$ cat config.mk
export PLATFORM = asap7
export DESIGN_NAME = instr_encoder_flat
export DESIGN_NICKNAME = d
export VERILOG_FILES = /design/src/rtl/instr_encoder_pkg.sv /design/src/rtl/instr_encoder_if.sv /design/src/rtl/instr_encoder_sync_fifo.sv /design/src/rtl/instr_encoder.sv /design/src/flat_wrapper.sv
export SDC_FILE = /design/constraint.sdc
export NUM_CORES = 1
export LEC_CHECK = 0
export ABC_AREA = 1
export ABC_CLOCK_PERIOD_IN_PS = 730
export BUFFER_PORTS_ARGS = -buffer_cell BUFx2_ASAP7_75t_R
export CAP_MARGIN = 0
export CORE_MARGIN = 1
export CORE_UTILIZATION = 47
export CORNER = TC
export DETAILED_ROUTE_END_ITERATION = 8
export PLACE_DENSITY = 0.74
export SYNTH_ARGS = -nofsm -noshare
export SYNTH_HDL_FRONTEND = slang
export SYNTH_HIERARCHICAL = 1
export SYNTH_MINIMUM_KEEP_SIZE = 0
export SYNTH_SLANG_ARGS = --single-unit
$ cat constraint.sdc
# times in ps, capacitances in fF
create_clock -name clk -period 730 [get_ports clk]
set_clock_uncertainty 10 [all_clocks]
set_input_delay 73 -clock clk [delete_from_list [all_inputs] [get_ports clk]]
set_output_delay 73 -clock clk [all_outputs]
set_load 0.5 [all_outputs]
$ cat src/rtl/instr_encoder_pkg.sv
// Shared encodings for the instruction encoder: mnemonic enum, opcode/funct/rt/CP0 codes.
// Latency: n/a (constants and a pure combinational encode function).
// Backpressure: n/a.
package instr_encoder_pkg;

  typedef enum logic [5:0] {
    ENC_ADDU, ENC_SUBU, ENC_ADD, ENC_SUB, ENC_AND, ENC_OR, ENC_XOR, ENC_NOR, ENC_SLT, ENC_SLTU,
    ENC_SLL, ENC_SRL, ENC_SRA, ENC_SLLV, ENC_SRLV, ENC_SRAV,
    ENC_MULT, ENC_MULTU, ENC_DIV, ENC_DIVU, ENC_MFHI, ENC_MFLO, ENC_MTHI, ENC_MTLO, ENC_JR, ENC_JALR,
    ENC_ADDI, ENC_ADDIU, ENC_ANDI, ENC_ORI, ENC_XORI, ENC_SLTI, ENC_SLTIU, ENC_LUI,
    ENC_LW, ENC_LH, ENC_LHU, ENC_LB, ENC_LBU, ENC_SW, ENC_SH, ENC_SB,
    ENC_BEQ, ENC_BNE, ENC_BLEZ, ENC_BGTZ, ENC_BGEZ, ENC_BLTZ, ENC_J, ENC_JAL,
    ENC_MFC0, ENC_MTC0, ENC_ERET, ENC_NOP
  } enc_op_e;

  // Any req_op at or above this index is not a mnemonic.
  localparam logic [5:0] ENC_COUNT = 6'd54;

  localparam logic [5:0] op_special = 6'h00, op_regimm = 6'h01, op_j = 6'h02, op_jal = 6'h03;
  localparam logic [5:0] op_beq = 6'h04, op_bne = 6'h05, op_blez = 6'h06, op_bgtz = 6'h07;
  localparam logic [5:0] op_addi = 6'h08, op_addiu = 6'h09, op_slti = 6'h0a, op_sltiu = 6'h0b;
  localparam logic [5:0] op_andi = 6'h0c, op_ori = 6'h0d, op_xori = 6'h0e, op_lui = 6'h0f;
  localparam logic [5:0] op_cop0 = 6'h10;
  localparam logic [5:0] op_lb = 6'h20, op_lh = 6'h21, op_lw = 6'h23, op_lbu = 6'h24, op_lhu = 6'h25;
  localparam logic [5:0] op_sb = 6'h28, op_sh = 6'h29, op_sw = 6'h2b;

  localparam logic [5:0] funct_sll = 6'h00, funct_srl = 6'h02, funct_sra = 6'h03;
  localparam logic [5:0] funct_sllv = 6'h04, funct_srlv = 6'h06, funct_srav = 6'h07;
  localparam logic [5:0] funct_jr = 6'h08, funct_jalr = 6'h09, funct_eret = 6'h18;
  localparam logic [5:0] funct_mfhi = 6'h10, funct_mthi = 6'h11, funct_mflo = 6'h12, funct_mtlo = 6'h13;
  localparam logic [5:0] funct_mult = 6'h18, funct_multu = 6'h19, funct_div = 6'h1a, funct_divu = 6'h1b;
  localparam logic [5:0] funct_add = 6'h20, funct_addu = 6'h21, funct_sub = 6'h22, funct_subu = 6'h23;
  localparam logic [5:0] funct_and = 6'h24, funct_or = 6'h25, funct_xor = 6'h26, funct_nor = 6'h27;
  localparam logic [5:0] funct_slt = 6'h2a, funct_sltu = 6'h2b;

  localparam logic [4:0] rt_bltz = 5'b00000, rt_bgez = 5'b00001;
  // CP0 sub-ops live in the rs field of op_cop0.
  localparam logic [4:0] rs_mfc0 = 5'b00000, rs_mtc0 = 5'b00100, rs_co = 5'b10000;

  // FIFO payload: encoded word plus the address it was allocated.
  typedef struct packed {
    logic [31:0] instr;
    logic [31:0] addr;
  } fifo_entry_t;

  function automatic logic [31:0] r_word(input logic [4:0] rs, rt, rd, sh, input logic [5:0] fn);
    return {op_special, rs, rt, rd, sh, fn};
  endfunction

  function automatic logic [31:0] i_word(input logic [5:0] op, input logic [4:0] rs, rt,
                                         input logic [15:0] imm);
    return {op, rs, rt, imm};
  endfunction

  // Every field an op does not use is driven as zero, regardless of the request.
  function automatic logic [31:0] enc_word(input logic [5:0] op, input logic [4:0] rs, rt, rd, sh,
                                           input logic [25:0] imm);
    case (op)
      ENC_ADDU:  enc_word = r_word(rs, rt, rd, 5'd0, funct_addu);
      ENC_SUBU:  enc_word = r_word(rs, rt, rd, 5'd0, funct_subu);
      ENC_ADD:   enc_word = r_word(rs, rt, rd, 5'd0, funct_add);
      ENC_SUB:   enc_word = r_word(rs, rt, rd, 5'd0, funct_sub);
      ENC_AND:   enc_word = r_word(rs, rt, rd, 5'd0, funct_and);
      ENC_OR:    enc_word = r_word(rs, rt, rd, 5'd0, funct_or);
      ENC_XOR:   enc_word = r_word(rs, rt, rd, 5'd0, funct_xor);
      ENC_NOR:   enc_word = r_word(rs, rt, rd, 5'd0, funct_nor);
      ENC_SLT:   enc_word = r_word(rs, rt, rd, 5'd0, funct_slt);
      ENC_SLTU:  enc_word = r_word(rs, rt, rd, 5'd0, funct_sltu);
      ENC_SLL:   enc_word = r_word(5'd0, rt, rd, sh, funct_sll);
      ENC_SRL:   enc_word = r_word(5'd0, rt, rd, sh, funct_srl);
      ENC_SRA:   enc_word = r_word(5'd0, rt, rd, sh, funct_sra);
      ENC_SLLV:  enc_word = r_word(rs, rt, rd, 5'd0, funct_sllv);
      ENC_SRLV:  enc_word = r_word(rs, rt, rd, 5'd0, funct_srlv);
      ENC_SRAV:  enc_word = r_word(rs, rt, rd, 5'd0, funct_srav);
      ENC_MULT:  enc_word = r_word(rs, rt, 5'd0, 5'd0, funct_mult);
      ENC_MULTU: enc_word = r_word(rs, rt, 5'd0, 5'd0, funct_multu);
      ENC_DIV:   enc_word = r_word(rs, rt, 5'd0, 5'd0, funct_div);
      ENC_DIVU:  enc_word = r_word(rs, rt, 5'd0, 5'd0, funct_divu);
      ENC_MFHI:  enc_word = r_word(5'd0, 5'd0, rd, 5'd0, funct_mfhi);
      ENC_MFLO:  enc_word = r_word(5'd0, 5'd0, rd, 5'd0, funct_mflo);
      ENC_MTHI:  enc_word = r_word(rs, 5'd0, 5'd0, 5'd0, funct_mthi);
      ENC_MTLO:  enc_word = r_word(rs, 5'd0, 5'd0, 5'd0, funct_mtlo);
      ENC_JR:    enc_word = r_word(rs, 5'd0, 5'd0, 5'd0, funct_jr);
      ENC_JALR:  enc_word = r_word(rs, 5'd0, rd, 5'd0, funct_jalr);
      ENC_ADDI:  enc_word = i_word(op_addi, rs, rt, imm[15:0]);
      ENC_ADDIU: enc_word = i_word(op_addiu, rs, rt, imm[15:0]);
      ENC_ANDI:  enc_word = i_word(op_andi, rs, rt, imm[15:0]);
      ENC_ORI:   enc_word = i_word(op_ori, rs, rt, imm[15:0]);
      ENC_XORI:  enc_word = i_word(op_xori, rs, rt, imm[15:0]);
      ENC_SLTI:  enc_word = i_word(op_slti, rs, rt, imm[15:0]);
      ENC_SLTIU: enc_word = i_word(op_sltiu, rs, rt, imm[15:0]);
      ENC_LUI:   enc_word = i_word(op_lui, 5'd0, rt, imm[15:0]);
      ENC_LW:    enc_word = i_word(op_lw, rs, rt, imm[15:0]);
      ENC_LH:    enc_word = i_word(op_lh, rs, rt, imm[15:0]);
      ENC_LHU:   enc_word = i_word(op_lhu, rs, rt, imm[15:0]);
      ENC_LB:    enc_word = i_word(op_lb, rs, rt, imm[15:0]);
      ENC_LBU:   enc_word = i_word(op_lbu, rs, rt, imm[15:0]);
      ENC_SW:    enc_word = i_word(op_sw, rs, rt, imm[15:0]);
      ENC_SH:    enc_word = i_word(op_sh, rs, rt, imm[15:0]);
      ENC_SB:    enc_word = i_word(op_sb, rs, rt, imm[15:0]);
      ENC_BEQ:   enc_word = i_word(op_beq, rs, rt, imm[15:0]);
      ENC_BNE:   enc_word = i_word(op_bne, rs, rt, imm[15:0]);
      ENC_BLEZ:  enc_word = i_word(op_blez, rs, 5'd0, imm[15:0]);
      ENC_BGTZ:  enc_word = i_word(op_bgtz, rs, 5'd0, imm[15:0]);
      ENC_BGEZ:  enc_word = i_word(op_regimm, rs, rt_bgez, imm[15:0]);
      ENC_BLTZ:  enc_word = i_word(op_regimm, rs, rt_bltz, imm[15:0]);
      ENC_J:     enc_word = {op_j, imm};
      ENC_JAL:   enc_word = {op_jal, imm};
      ENC_MFC0:  enc_word = {op_cop0, rs_mfc0, rt, rd, 11'd0};
      ENC_MTC0:  enc_word = {op_cop0, rs_mtc0, rt, rd, 11'd0};
      ENC_ERET:  enc_word = {op_cop0, rs_co, 15'd0, funct_eret};
      default:   enc_word = 32'h0;  // nop, and invalid indices (never pushed)
    endcase
  endfunction

endpackage

$ cat src/rtl/instr_encoder_if.sv
// Request/response bundle between an instruction source and the encoder.
// Latency: n/a (wires only).
// Backpressure: valid/ready on both the request and the output side.
// slave = encoder side; master = request producer / word consumer side.
interface instr_encoder_if;
  logic        req_valid;
  logic        req_ready;
  logic [5:0]  req_op;
  logic [4:0]  req_rs;
  logic [4:0]  req_rt;
  logic [4:0]  req_rd;
  logic [4:0]  req_shamt;
  logic [25:0] req_imm;
  logic        out_valid;
  logic        out_ready;
  logic [31:0] out_instr;
  logic [31:0] out_addr;
  logic        err;
  logic [15:0] words;

  modport slave (
    input  req_valid, req_op, req_rs, req_rt, req_rd, req_shamt, req_imm, out_ready,
    output req_ready, out_valid, out_instr, out_addr, err, words
  );

  modport master (
    output req_valid, req_op, req_rs, req_rt, req_rd, req_shamt, req_imm, out_ready,
    input  req_ready, out_valid, out_instr, out_addr, err, words
  );
endinterface

$ cat src/rtl/instr_encoder_sync_fifo.sv
// Generic synchronous FIFO with full/empty/count and a synchronous flush.
// Latency: a push is visible at pop_data the cycle after the push edge (no bypass).
// Backpressure: push ignored when full, pop ignored when empty.
// Ports: clk, reset, flush, push/push_data, pop/pop_data, full, empty, count.
module instr_encoder_sync_fifo #(
  parameter int WIDTH = 64,
  parameter int DEPTH = 4
) (
  input  logic                     clk,
  input  logic                     reset,
  input  logic                     flush,
  input  logic                     push,
  input  logic [WIDTH-1:0]         push_data,
  input  logic                     pop,
  output logic [WIDTH-1:0]         pop_data,
  output logic                     full,
  output logic                     empty,
  output logic [$clog2(DEPTH):0]   count
);
  localparam int AW = $clog2(DEPTH);
  localparam int CW = AW + 1;

  logic [WIDTH-1:0] mem [DEPTH];
  logic [AW-1:0]    wr_ptr, rd_ptr;
  logic             wr_en, rd_en;

  assign full     = (count == CW'(DEPTH));
  assign empty    = (count == '0);
  assign wr_en    = push && !full;
  assign rd_en    = pop && !empty;
  assign pop_data = mem[rd_ptr];

  // Pointers wrap naturally because DEPTH is a power of two.
  always_ff @(posedge clk) begin
    if (reset || flush) begin
      wr_ptr <= '0;
      rd_ptr <= '0;
      count  <= '0;
    end else begin
      if (wr_en) wr_ptr <= wr_ptr + 1'b1;
      if (rd_en) rd_ptr <= rd_ptr + 1'b1;
      case ({wr_en, rd_en})
        2'b10:   count <= count + 1'b1;
        2'b01:   count <= count - 1'b1;
        default: count <= count;
      endcase
    end
  end

  always_ff @(posedge clk) begin
    if (wr_en) mem[wr_ptr] <= push_data;
  end
endmodule

$ cat src/rtl/instr_encoder.sv
// Encodes symbolic instruction requests into MIPS words tagged with sequential addresses.
// Latency: accepted request appears at the output the next cycle when the FIFO was empty.
// Backpressure: req_ready drops while the FIFO is full (no pass-through) or during restart.
// Ports: clk, reset (sync, high), restart (flush + address reload), bus (slave modport).
module instr_encoder
  import instr_encoder_pkg::*;
#(
  parameter int          DEPTH     = 4,
  parameter logic [31:0] BASE_ADDR = 32'h0000_3000
) (
  input  logic           clk,
  input  logic           reset,
  input  logic           restart,
  instr_encoder_if.slave bus
);
  localparam int CW = $clog2(DEPTH) + 1;

  fifo_entry_t    push_ent, head_ent;
  logic           full, empty, accept, op_ok, push, pop;
  logic [CW-1:0]  count;
  logic [31:0]    alloc_addr;
  logic           err_q;
  logic [15:0]    words_q;

  assign op_ok  = (bus.req_op < ENC_COUNT);
  assign bus.req_ready = (count < CW'(DEPTH)) && !restart;
  assign accept = bus.req_valid && bus.req_ready;
  // Invalid ops are accepted and dropped so they never consume an address.
  assign push   = accept && op_ok && !full;
  assign pop    = bus.out_ready && !empty;

  assign push_ent = '{
    instr: enc_word(bus.req_op, bus.req_rs, bus.req_rt, bus.req_rd, bus.req_shamt, bus.req_imm),
    addr:  alloc_addr
  };

  instr_encoder_sync_fifo #(.WIDTH($bits(fifo_entry_t)), .DEPTH(DEPTH)) u_fifo (
    .clk       (clk),
    .reset     (reset),
    .flush     (restart),
    .push      (push),
    .push_data (push_ent),
    .pop       (pop),
    .pop_data  (head_ent),
    .full      (full),
    .empty     (empty),
    .count     (count)
  );

  // When empty, present zero data and the next address to be allocated.
  assign bus.out_valid = !empty;
  assign bus.out_instr = empty ? 32'h0 : head_ent.instr;
  assign bus.out_addr  = empty ? alloc_addr : head_ent.addr;
  assign bus.err       = err_q;
  assign bus.words     = words_q;

  always_ff @(posedge clk) begin
    if (reset || restart) begin
      alloc_addr <= BASE_ADDR;
      words_q    <= '0;
      err_q      <= 1'b0;
    end else begin
      if (push) alloc_addr <= alloc_addr + 32'd4;
      if (pop && (words_q != 16'hFFFF)) words_q <= words_q + 16'd1;
      err_q <= accept && !op_ok;
    end
  end
endmodule
$ cat src/flat_wrapper.sv
// flat-port wrapper written by rule: the top's interface ports become plain ports
module instr_encoder_flat import instr_encoder_pkg::*;
#(
  parameter int          DEPTH     = 4,
  parameter logic [31:0] BASE_ADDR = 32'h0000_3000
)
  (clk, reset, restart, bus_req_valid, bus_req_op, bus_req_rs, bus_req_rt, bus_req_rd, bus_req_shamt, bus_req_imm, bus_out_ready, bus_req_ready, bus_out_valid, bus_out_instr, bus_out_addr, bus_err, bus_words);
  instr_encoder_if bus_i ();
  input  logic clk;
  input  logic reset;
  input  logic restart;
  input wire logic [$bits(bus_i.req_valid)-1:0] bus_req_valid;
  input wire logic [$bits(bus_i.req_op)-1:0] bus_req_op;
  input wire logic [$bits(bus_i.req_rs)-1:0] bus_req_rs;
  input wire logic [$bits(bus_i.req_rt)-1:0] bus_req_rt;
  input wire logic [$bits(bus_i.req_rd)-1:0] bus_req_rd;
  input wire logic [$bits(bus_i.req_shamt)-1:0] bus_req_shamt;
  input wire logic [$bits(bus_i.req_imm)-1:0] bus_req_imm;
  input wire logic [$bits(bus_i.out_ready)-1:0] bus_out_ready;
  output wire logic [$bits(bus_i.req_ready)-1:0] bus_req_ready;
  output wire logic [$bits(bus_i.out_valid)-1:0] bus_out_valid;
  output wire logic [$bits(bus_i.out_instr)-1:0] bus_out_instr;
  output wire logic [$bits(bus_i.out_addr)-1:0] bus_out_addr;
  output wire logic [$bits(bus_i.err)-1:0] bus_err;
  output wire logic [$bits(bus_i.words)-1:0] bus_words;
  assign bus_i.req_valid = bus_req_valid;
  assign bus_i.req_op = bus_req_op;
  assign bus_i.req_rs = bus_req_rs;
  assign bus_i.req_rt = bus_req_rt;
  assign bus_i.req_rd = bus_req_rd;
  assign bus_i.req_shamt = bus_req_shamt;
  assign bus_i.req_imm = bus_req_imm;
  assign bus_i.out_ready = bus_out_ready;
  assign bus_req_ready = bus_i.req_ready;
  assign bus_out_valid = bus_i.out_valid;
  assign bus_out_instr = bus_i.out_instr;
  assign bus_out_addr = bus_i.out_addr;
  assign bus_err = bus_i.err;
  assign bus_words = bus_i.words;
  instr_encoder #(.DEPTH(DEPTH), .BASE_ADDR(BASE_ADDR)) u_core (.clk(clk), .reset(reset), .restart(restart), .bus(bus_i));
endmodule
==> results of run 1 <==
## worst max-delay path by stage
stage                                    end  slack (ps)  cells past startpoint
detailed placement  u_core/u_fifo/mem[1][27]         191                     10
finish              u_core/u_fifo/mem[1][21]         179                     11
CTS                 u_core/u_fifo/mem[1][27]         201                     11
global placement    u_core/u_fifo/mem[1][23]         199                     10
global route        u_core/u_fifo/mem[1][28]         170                     11
floorplan           u_core/u_fifo/mem[0][24]         338                     12
## final cells by class
| class | instances | area share [%] |
|---|---|---|
| clock inverter | 1 | 0.0286 |
| tap | 168 | 1.92 |
| clock buffer | 31 | 3.26 |
| timing repair buffer | 156 | 4.82 |
| inverter | 130 | 2.33 |
| tie | 8 | 0.137 |
| sequential | 312 | 35.7 |
| multi-input combinational | 1386 | 51.8 |
## synth_stat cells (all sizes together), types with 4 or more instances
library cell  count
OR3              17
BUF             127
NOR3              6
AOI21            37
OAI21            69
AO21            452
NAND3            17
NAND2           260
DFFHQN          312
OR4               7
AND2             65
AND4              4
AND3             45
AOI22             5
INV             130
NOR2            245
OA21            140
OA211             7
## metrics by stage
stage / cells / utilization (%)
CTS: 2192 / 49.5
floorplan: 1963 / -
global placement: 2159 / 47.8
global route: 2192 / 49.5
finish: 2192 / 49.5
detailed placement: 2159 / 47.8
## what timing repair did
| action | in CTS | in global routing |
|---|---|---|
| hold buffers | 1 | 0 |
| setup buffers | 0 | 0 |
| hold endpoints to repair | 1 | 0 |
## power by group through the flow
stage / registers, uW / logic (uW) / clock network (uW)
after floorplan: 643 / 175 / 0
after global placement: 647 / 190 / 0
after detailed placement: 647 / 193 / 0
after CTS: 631 / 193 / 420
after global routing: 632 / 203 / 434
final: 630 / 193 / 417
## critical path: cells and delay by family, from the launching register on
family	cells	cell delay, ps
AND/OR/NAND/NOR	7	246
buffers and inverters	2	86
AO/OA/AOI/OAI	2	82
flip-flops	1	70
## flip-flops by register name (all words and copies together), names as in the netlist, named ones only
| name | cells |
|---|---|
| u_core/u_fifo/wr_ptr | 2 |
| u_core/u_fifo/mem | 256 |
| u_core/u_fifo/rd_ptr | 2 |
| u_core/bus.err | 1 |
| u_core/alloc_addr | 30 |
| u_core/u_fifo/count | 3 |
| u_core/bus.words | 16 |
## kinds of logic (layout without fill, tap and decap cells)
kind of cell,Yosys count,count (layout),share of synthesized area (%)
flip-flops,312,312,37.2
buffers and inverters,257,318,8.75
AO/OA/AOI/OAI,716,716,28.8
other,1,8,0.0179
AND/OR/NAND/NOR,668,668,25.1
XOR/XNOR,2,2,0.131
## layer usage
metal / wire length [um] / GRT usage [%]
M7: 0 / 0
M2: 2050 / 22.8
M6: 0 / 0
M5: 107 / 1.49
M3: 2270 / 18.4
M4: 350 / 1.55
==> results.cfg, run 1 <==
[status]
status = complete, no violations

[route]
num_vias = 16300
vias_per_cell = 7.42
drc = 0
drt_iter0_markers = 321
ant_nets = 0
dr.pass1.iters = 4
wire_per_inst_um = 2.18
drt_wl_total_um = 4770

[place]
numPortBuffers = 139
place_congestion = 0.559
place_area_um2 = 247
dp_hpwl_um = 3190
dp_slack_ps = 191

[timing]
setup_tns_ps = 0
setup_ws_ps = 179
hold_viol_final = 0
period_needed_ps = 551
slew_viol_final = 0
whs_ps = 12.3
max_freq_mhz = 1820
worst_pin_slew_ps = 292
setup_violations = 0
layout_worst_path_cycle_share_pct = 75.4
rsz0062_at_grt = no
slew-limit-headroom_pct = 8.88

[logic_synthesis]
ys_warn_count = 34
async_flop_share_pct = 0
syn_area_um2 = 245
ys_ff_latch = 312
synth.top_cell.area_share_pct = 37.2
synthFlopType = DFFHQNx1
synthTopCellsByArea = DFFHQNx1, AO21x1, NAND2x1
postSynthCellCount = 1956
synth_seq_area_share_pct = 37.2
syn_area_per_cell_um2 = 0.125
yosys.area.top_type = DFFHQNx1
synth_cell_types = 39

[power]
p_leak_uw = 0.248
power_switching_uw = 300
p_int_uw = 941
netSwitchingFraction_pct = 24.1
clkPwrFrac_pct = 33.6
powerDensity_nw_per_um2 = 4860
total_power_uw = 1240
seqPwrFrac_pct = 50.8
comb_power_share_pct = 15.6
irDropWorstVdd_uv = 1980

[worst_hold_path]
holdPathStages = 3
min_from = bus_req_valid
whs_endpoint = u_core/bus.err
min_path_type = input pin to flop

[setup_path]
end_kind = flop
critical_path.max_stage_delay_ps = 71
r2r_start = u_core/u_fifo/count[0]
reg2regPathDepth = 11
r2r_setup_slack_ps = 179
worstPathRequired_ps = 794
critPathMaxFanout = 70
cp_slowest_cell = BUFx10
arrival_ps = 615
cp-start-kind = flop
worst-setup-path-type = flop to flop
startpoint = u_core/u_fifo/count[0]
r2r-end = u_core/u_fifo/mem[1][21]
critical_path.cell_chain = NAND2x2 > NOR2x1 > INVx1 > NAND3x1 > NOR2x1 > OAI21x1 > NOR2x2 > NAND2x2 > BUFx10 > NAND2x1 > OA21x2

[final_layout]
regArea_um2 = 91.0
final_layout_size_suffix_gt1_share_pct = 26.9
antennaDiodeCount = 0
postLayoutCellArea_um2 = 255
nFillCells = 2672
layout_commonest_cell = AO21x1
final_cell_mix = AO21x1, DFFHQNx1, NAND2x1, NOR2x1, BUFx2
area_growth_pct = 4.30
multi_input_area_um2 = 132
nNetsFinal = 2069

[die]
die_w_um = 24.8
core_area_um2 = 516
die_area_um2 = 616
io_pins = 140
row_count = 84
fp.dieH_um = 24.8
initial_core_util_pct = 47.4

[cts]
cts_sinks = 312
cts_root_buf = BUFx8
clk_path_buf_depth = 3
numCtsBuffers = 18
clock_latency_ps = 88
cts_tree = done
cts.clk_slew.worst_paths_ps = 17
htreeDepth = 1
cts-resized-gates = 0

[global_routing]
grt_pass1_wl_um = 7540
grt_pass1_vias = 15400
grt_use_total_pct = 9.14
grt_max_degree = 129
grt-ovfl-total = 0

[run]
maxCapViolCount = 0
No activity file was read; power rests on OpenSTA's default activity.
==> inputs of run 2 (changes only) <==
- ABC_AREA: 1 -> 0
- ABC_CLOCK_PERIOD_IN_PS: 730 -> 500
- PLACE_DENSITY: 0.74 -> 0.76
- clock period: 730 -> 500 ps (I/O delays scaled with it)
==> results.cfg, run 2 <==
[setup_path]
arrival_ps = 417
critical_path.cell_chain = BUFx24 > OA211x2 > AO21x1 > AND2x2 > BUFx2
end_kind = output pin
critical_path.max_stage_delay_ps = 96
worstPathRequired_ps = 440
worst-setup-path-type = flop to output pin
cp_slowest_cell = DFFHQNx3
cp-start-kind = flop
critPathMaxFanout = 124

[logic_synthesis]
synth_cell_types = 40
async_flop_share_pct = 0
synthTopCellsByArea = DFFHQNx1, AO21x1, NOR2x1
synth_seq_area_share_pct = 38.6
yosysMostFrequentCell = AO21x1
ys_ff_latch = 312
syn_area_um2 = 236
ys_warn_count = 34
netlist_top_cells_count = AO21x1, DFFHQNx1, NOR2x1
yosys.area.top_type = DFFHQNx1
syn_area_per_cell_um2 = 0.123
postSynthCellCount = 1922
synth.top_cell.area_share_pct = 38.6
synthFlopType = DFFHQNx1

[route]
m3_length_um = 2360
drt_iter0_markers = 474
drc = 0
wire_per_inst_um = 2.26
vias_per_cell = 7.66
drt_wl_total_um = 4850
m2_length_um = 1930
num_vias = 16500
wl_m4_um = 460
ant_nets = 0
dr.pass1.iters = 4

[timing]
setup_violations = 0
period_needed_ps = 477
hold_viol_final = 0
slew-limit-headroom_pct = 32.4
rsz0062_at_grt = no
max_freq_mhz = 2100
layout_worst_path_cycle_share_pct = 95.4
slew_viol_final = 0
setup_tns_ps = 0
worst_pin_slew_ps = 216
whs_ps = 3.60

[final_layout]
nNetsFinal = 2028
largest_register = u_core/u_fifo/mem
final_cell_mix = AO21x1, DFFHQNx1, NOR2x1, INVx1, BUFx2
utilization_pct = 50.3
area_growth_pct = 5.66
layout_commonest_cell = AO21x1
largest_reg_flops = 256
antennaDiodeCount = 0
final_layout_size_suffix_gt1_share_pct = 23.9

[cts]
cts-resized-gates = 0
clk_path_buf_depth = 3
cts_sinks = 312
htreeDepth = 1
clock_latency_ps = 88
numCtsBuffers = 18
cts_root_buf = BUFx8
cts_tree = done
cts.clk_slew.worst_paths_ps = 19

[run]
maxCapViolCount = 0

[die]
die_area_um2 = 595
fp.dieH_um = 24.4
initial_core_util_pct = 47.6
row_count = 82
core_area_um2 = 495
die_w_um = 24.4
io_pins = 140

[global_routing]
grt_pass1_wl_um = 7620
grt_pass1_vias = 15100
grt_max_degree = 125
grt_use_total_pct = 9.66
grt-ovfl-total = 0

[power]
irDropWorstVdd_uv = 2900
powerDensity_nw_per_um2 = 7070
p_leak_uw = 0.240

[place]
dp_hpwl_um = 3090
numPortBuffers = 139
place_congestion = 0.550

[worst_hold_path]
min_path_type = input pin to flop

[status]
status = complete, no violations
[run 2: cell types whose count changed after synthesis, sizes merged, moves of 21 or more]
cell,previous run,this run
BUF,127,155
AND2,65,86
AOI21,37,139
OA211,7,78
NOR2,245,211
NAND2,260,77
OA21,140,20
OAI21,69,24
INV,130,201
[run 2: final timing paths]
kind | startpoint | endpoint | slack (ps) | cells after the start
max | flop | bus_out_instr[6] | 23 | 5
max reg2reg | u_core/u_fifo/count[0] | u_core/u_fifo/mem[3][51] | 59 | 10
min reg2reg | u_core/bus.words[15] | u_core/bus.words[15] | 48 | 1
min | bus_req_imm[8] | u_core/u_fifo/mem[2][40] | 4 | 3
[run 2: repair_timing]
item / in CTS / in global routing
endpoints found under the setup margin: 0 / 1
hold endpoints to repair: 14 / 4
setup buffers: 0 / 1
hold buffers: 8 / 2
[run 2: where the power goes]
part	leakage, uW	internal (uW)	switching [uW]
Combinational	0.159	145	106
Clock	0.0121	317	265
Sequential	0.0690	863	64.4
[run 2: per-stage QoR]
step	total power [uW]	area [um^2]	cells	setup slack [ps]
2_1_floorplan	1170	236	1929	136
3_3_place_gp	1200	240	2104	79.8
4_1_cts	1760	249	2144	32.1
5_1_grt	1800	249	2147	17.7
3_5_place_dp	1200	240	2104	69.5
6_report	1760	249	2147	23.0
[run 2: logic make-up after synthesis]
logic type / count (synthesis) / share of synthesized area (%)
AND/OR/NAND/NOR: 500 / 19.2
flip-flops: 312 / 38.6
buffers and inverters: 356 / 9.84
other: 1 / 0.0186
XOR/XNOR: 12 / 0.816
AO/OA/AOI/OAI: 741 / 31.6
[run 2: metal layers]
metal	global-route usage, %	up-vias	share of wire (%)
M1	-	6557	-
M2	23.7	8871	40
M3	19.9	930	49
M4	1.96	97	9.5
M5	1.27	0	2.1
M6	0	0	0
M7	0	-	0
[run 2: area by class of cell]
| type | instances | area [um^2] |
|---|---|---|
| multi-input cells | 1253 | 122 |
| tie cells | 8 | 0.350 |
| clock buffers | 26 | 7.33 |
| well taps | 164 | 4.78 |
| repair buffers | 177 | 14.4 |
| fillers | 2400 | 246 |
| flip-flops and latches | 312 | 91.1 |
| clock inverters | 6 | 0.773 |
| inverters | 201 | 8.82 |
[run 2: critical path, delay by kind of cell (launching register included)]
kind,cells,cell delay [ps]
AND/OR/NAND/NOR,1,21
AO/OA/AOI/OAI,2,93
flip-flops,1,96
buffers and inverters,2,65
==> inputs of run 3 (changes only) <==
--- a/config.mk
+++ b/config.mk
@@ -7,3 +7,3 @@
 export LEC_CHECK = 0
-export ABC_AREA = 0
+export ABC_AREA = 1
 export ABC_CLOCK_PERIOD_IN_PS = 500
==> constraint.sdc (replaced) <==
# times in ps, capacitances in fF
create_clock -name clk -period 500 [get_ports clk]
set_clock_uncertainty 10 [all_clocks]
set_input_delay 75 -clock clk [delete_from_list [all_inputs] [get_ports clk]]
set_output_delay 75 -clock clk [all_outputs]
set_load 0.5 [all_outputs]
==> results.cfg, run 3 (same netlist as run 1, synthesis figures left out) <==
[final_layout]
antennaDiodeCount = 0
layout_commonest_cell = AO21x1
area_growth_pct = 4.19
nNetsFinal = 2076
final_layout_size_suffix_gt1_share_pct = 27.3
final_cell_mix = AO21x1, DFFHQNx1, NAND2x1, NOR2x1, BUFx2
largest_reg_flops = 256
nFillCells = 2572
largest_register = u_core/u_fifo/mem
multi_input_area_um2 = 132
regArea_um2 = 91.1

[route]
ant_nets = 0
wire_per_inst_um = 2.16
dr.pass1.iters = 4
drt_iter0_markers = 345
num_vias = 16400
vias_per_cell = 7.47
drc = 0
drt_wl_total_um = 4750

[setup_path]
critical_path.max_stage_delay_ps = 74
worstPathRequired_ps = 415
cp-start-kind = flop
critical_path.cell_chain = NAND2x2 > NOR2x1 > INVx3 > BUFx12f > NOR2x1 > AO21x1 > BUFx2
r2r_start = u_core/u_fifo/count[1]
reg2regPathDepth = 11
cpLargestDelayFamily = buffers and inverters
path_buf_inv = 3
cp_slowest_cell = DFFHQNx2
worst-setup-path-type = flop to output pin
r2r-end = u_core/u_fifo/mem[0][19]
critPathMaxFanout = 82
arrival_ps = 392
r2r_setup_slack_ps = 64
end_kind = output pin
crit_path_frequent_cell = NOR2x1

[cts]
cts_tree = done
numCtsBuffers = 18
cts.clk_slew.worst_paths_ps = 17
htreeDepth = 1
cts_root_buf = BUFx8
clock_latency_ps = 89
cts_sinks = 312
clk_path_buf_depth = 3

[timing]
slew_viol_final = 0
slew-limit-headroom_pct = 37.9
hold_viol_final = 0
worst_pin_slew_ps = 199
rsz0062_at_grt = no
max_freq_mhz = 2100
setup_tns_ps = 0
layout_worst_path_cycle_share_pct = 95.4
period_needed_ps = 477
setup_violations = 0

[power]
total_power_uw = 1750
irDropWorstVdd_uv = 2880
powerDensity_nw_per_um2 = 6870
p_leak_uw = 0.248

[place]
numPortBuffers = 139
dp_hpwl_um = 3170
place_congestion = 0.557

[die]
die_w_um = 24.8
core_area_um2 = 516
fp.dieH_um = 24.8
initial_core_util_pct = 47.4
io_pins = 140
row_count = 84
die_area_um2 = 616

[global_routing]
grt_use_total_pct = 9.16
grt_pass1_wl_um = 7580
grt-ovfl-total = 0
grt_pass1_vias = 15500
grt_max_degree = 129

[worst_hold_path]
whs_endpoint = u_core/u_fifo/mem[0][44]
holdPathStages = 4
min_from = bus_req_rd[1]
min_path_type = input pin to flop

[run]
maxCapViolCount = 0

[status]
status = complete, no violations
==> run 3: how the worst max path moves through the flow <==
stage | from | endpoint | cells after the start
floorplan | u_core/u_fifo/count[0] | u_core/u_fifo/mem[0][24] | 12
global placement | bus_req_op[2] | u_core/u_fifo/mem[1][32] | 9
detailed placement | bus_req_op[3] | u_core/u_fifo/mem[0][22] | 9
CTS | u_core/u_fifo/count[2] | bus_out_addr[26] | 7
global route | u_core/u_fifo/count[0] | bus_out_addr[26] | 7
finish | u_core/u_fifo/count[1] | bus_out_addr[25] | 7
==> run 3: metrics by stage <==
stage          cells  utilization (%)  setup slack [ps]  area [um^2]  hold slack (ps)
5_1_grt         2199             49.4              6.46          255             14.3
3_5_place_dp    2165             48.0              62.6          247             49.0
3_3_place_gp    2165             48.0              68.3          247             48.1
6_report        2199             49.4              22.8          255             19.5
4_1_cts         2198             49.4              22.8          255             15.0
2_1_floorplan   1963                -               108          245             45.5
==> run 3: power by group <==
group	total (uW)	switching, uW	internal (uW)
sequential	919	52.1	867
combinational	283	126	157
clock	547	258	289
==> run 3: layer usage <==
metal	vias to the layer above	global-route usage, %	wire length (um)
M1	6586	-	-
M2	8956	22.1	1950
M3	762	19.3	2340
M4	121	1.35	345
M5	0	1.53	113
M6	0	0	0
M7	-	0	0
==> run 3: layout make-up <==
| class | count | share of cell area [%] |
|---|---|---|
| repair buffers | 163 | 5.16 |
| clock inverters | 4 | 0.149 |
| clock buffers | 28 | 2.70 |
| tie cells | 8 | 0.137 |
| inverters | 130 | 2.33 |
| multi-input cells | 1386 | 51.9 |
| flip-flops and latches | 312 | 35.7 |
| well taps | 168 | 1.92 |
==> run 3: what timing repair did <==
item	in CTS	in global routing
hold buffers	1	0
setup buffers	0	1
resized for setup	0	3
endpoints found under the hold margin	1	0
setup endpoints to repair	0	6
==> run 3: worst min-delay path, delay by kind of cell <==
family                 cells  cell delay (ps)
buffers and inverters      1               16
AO/OA/AOI/OAI              3               38
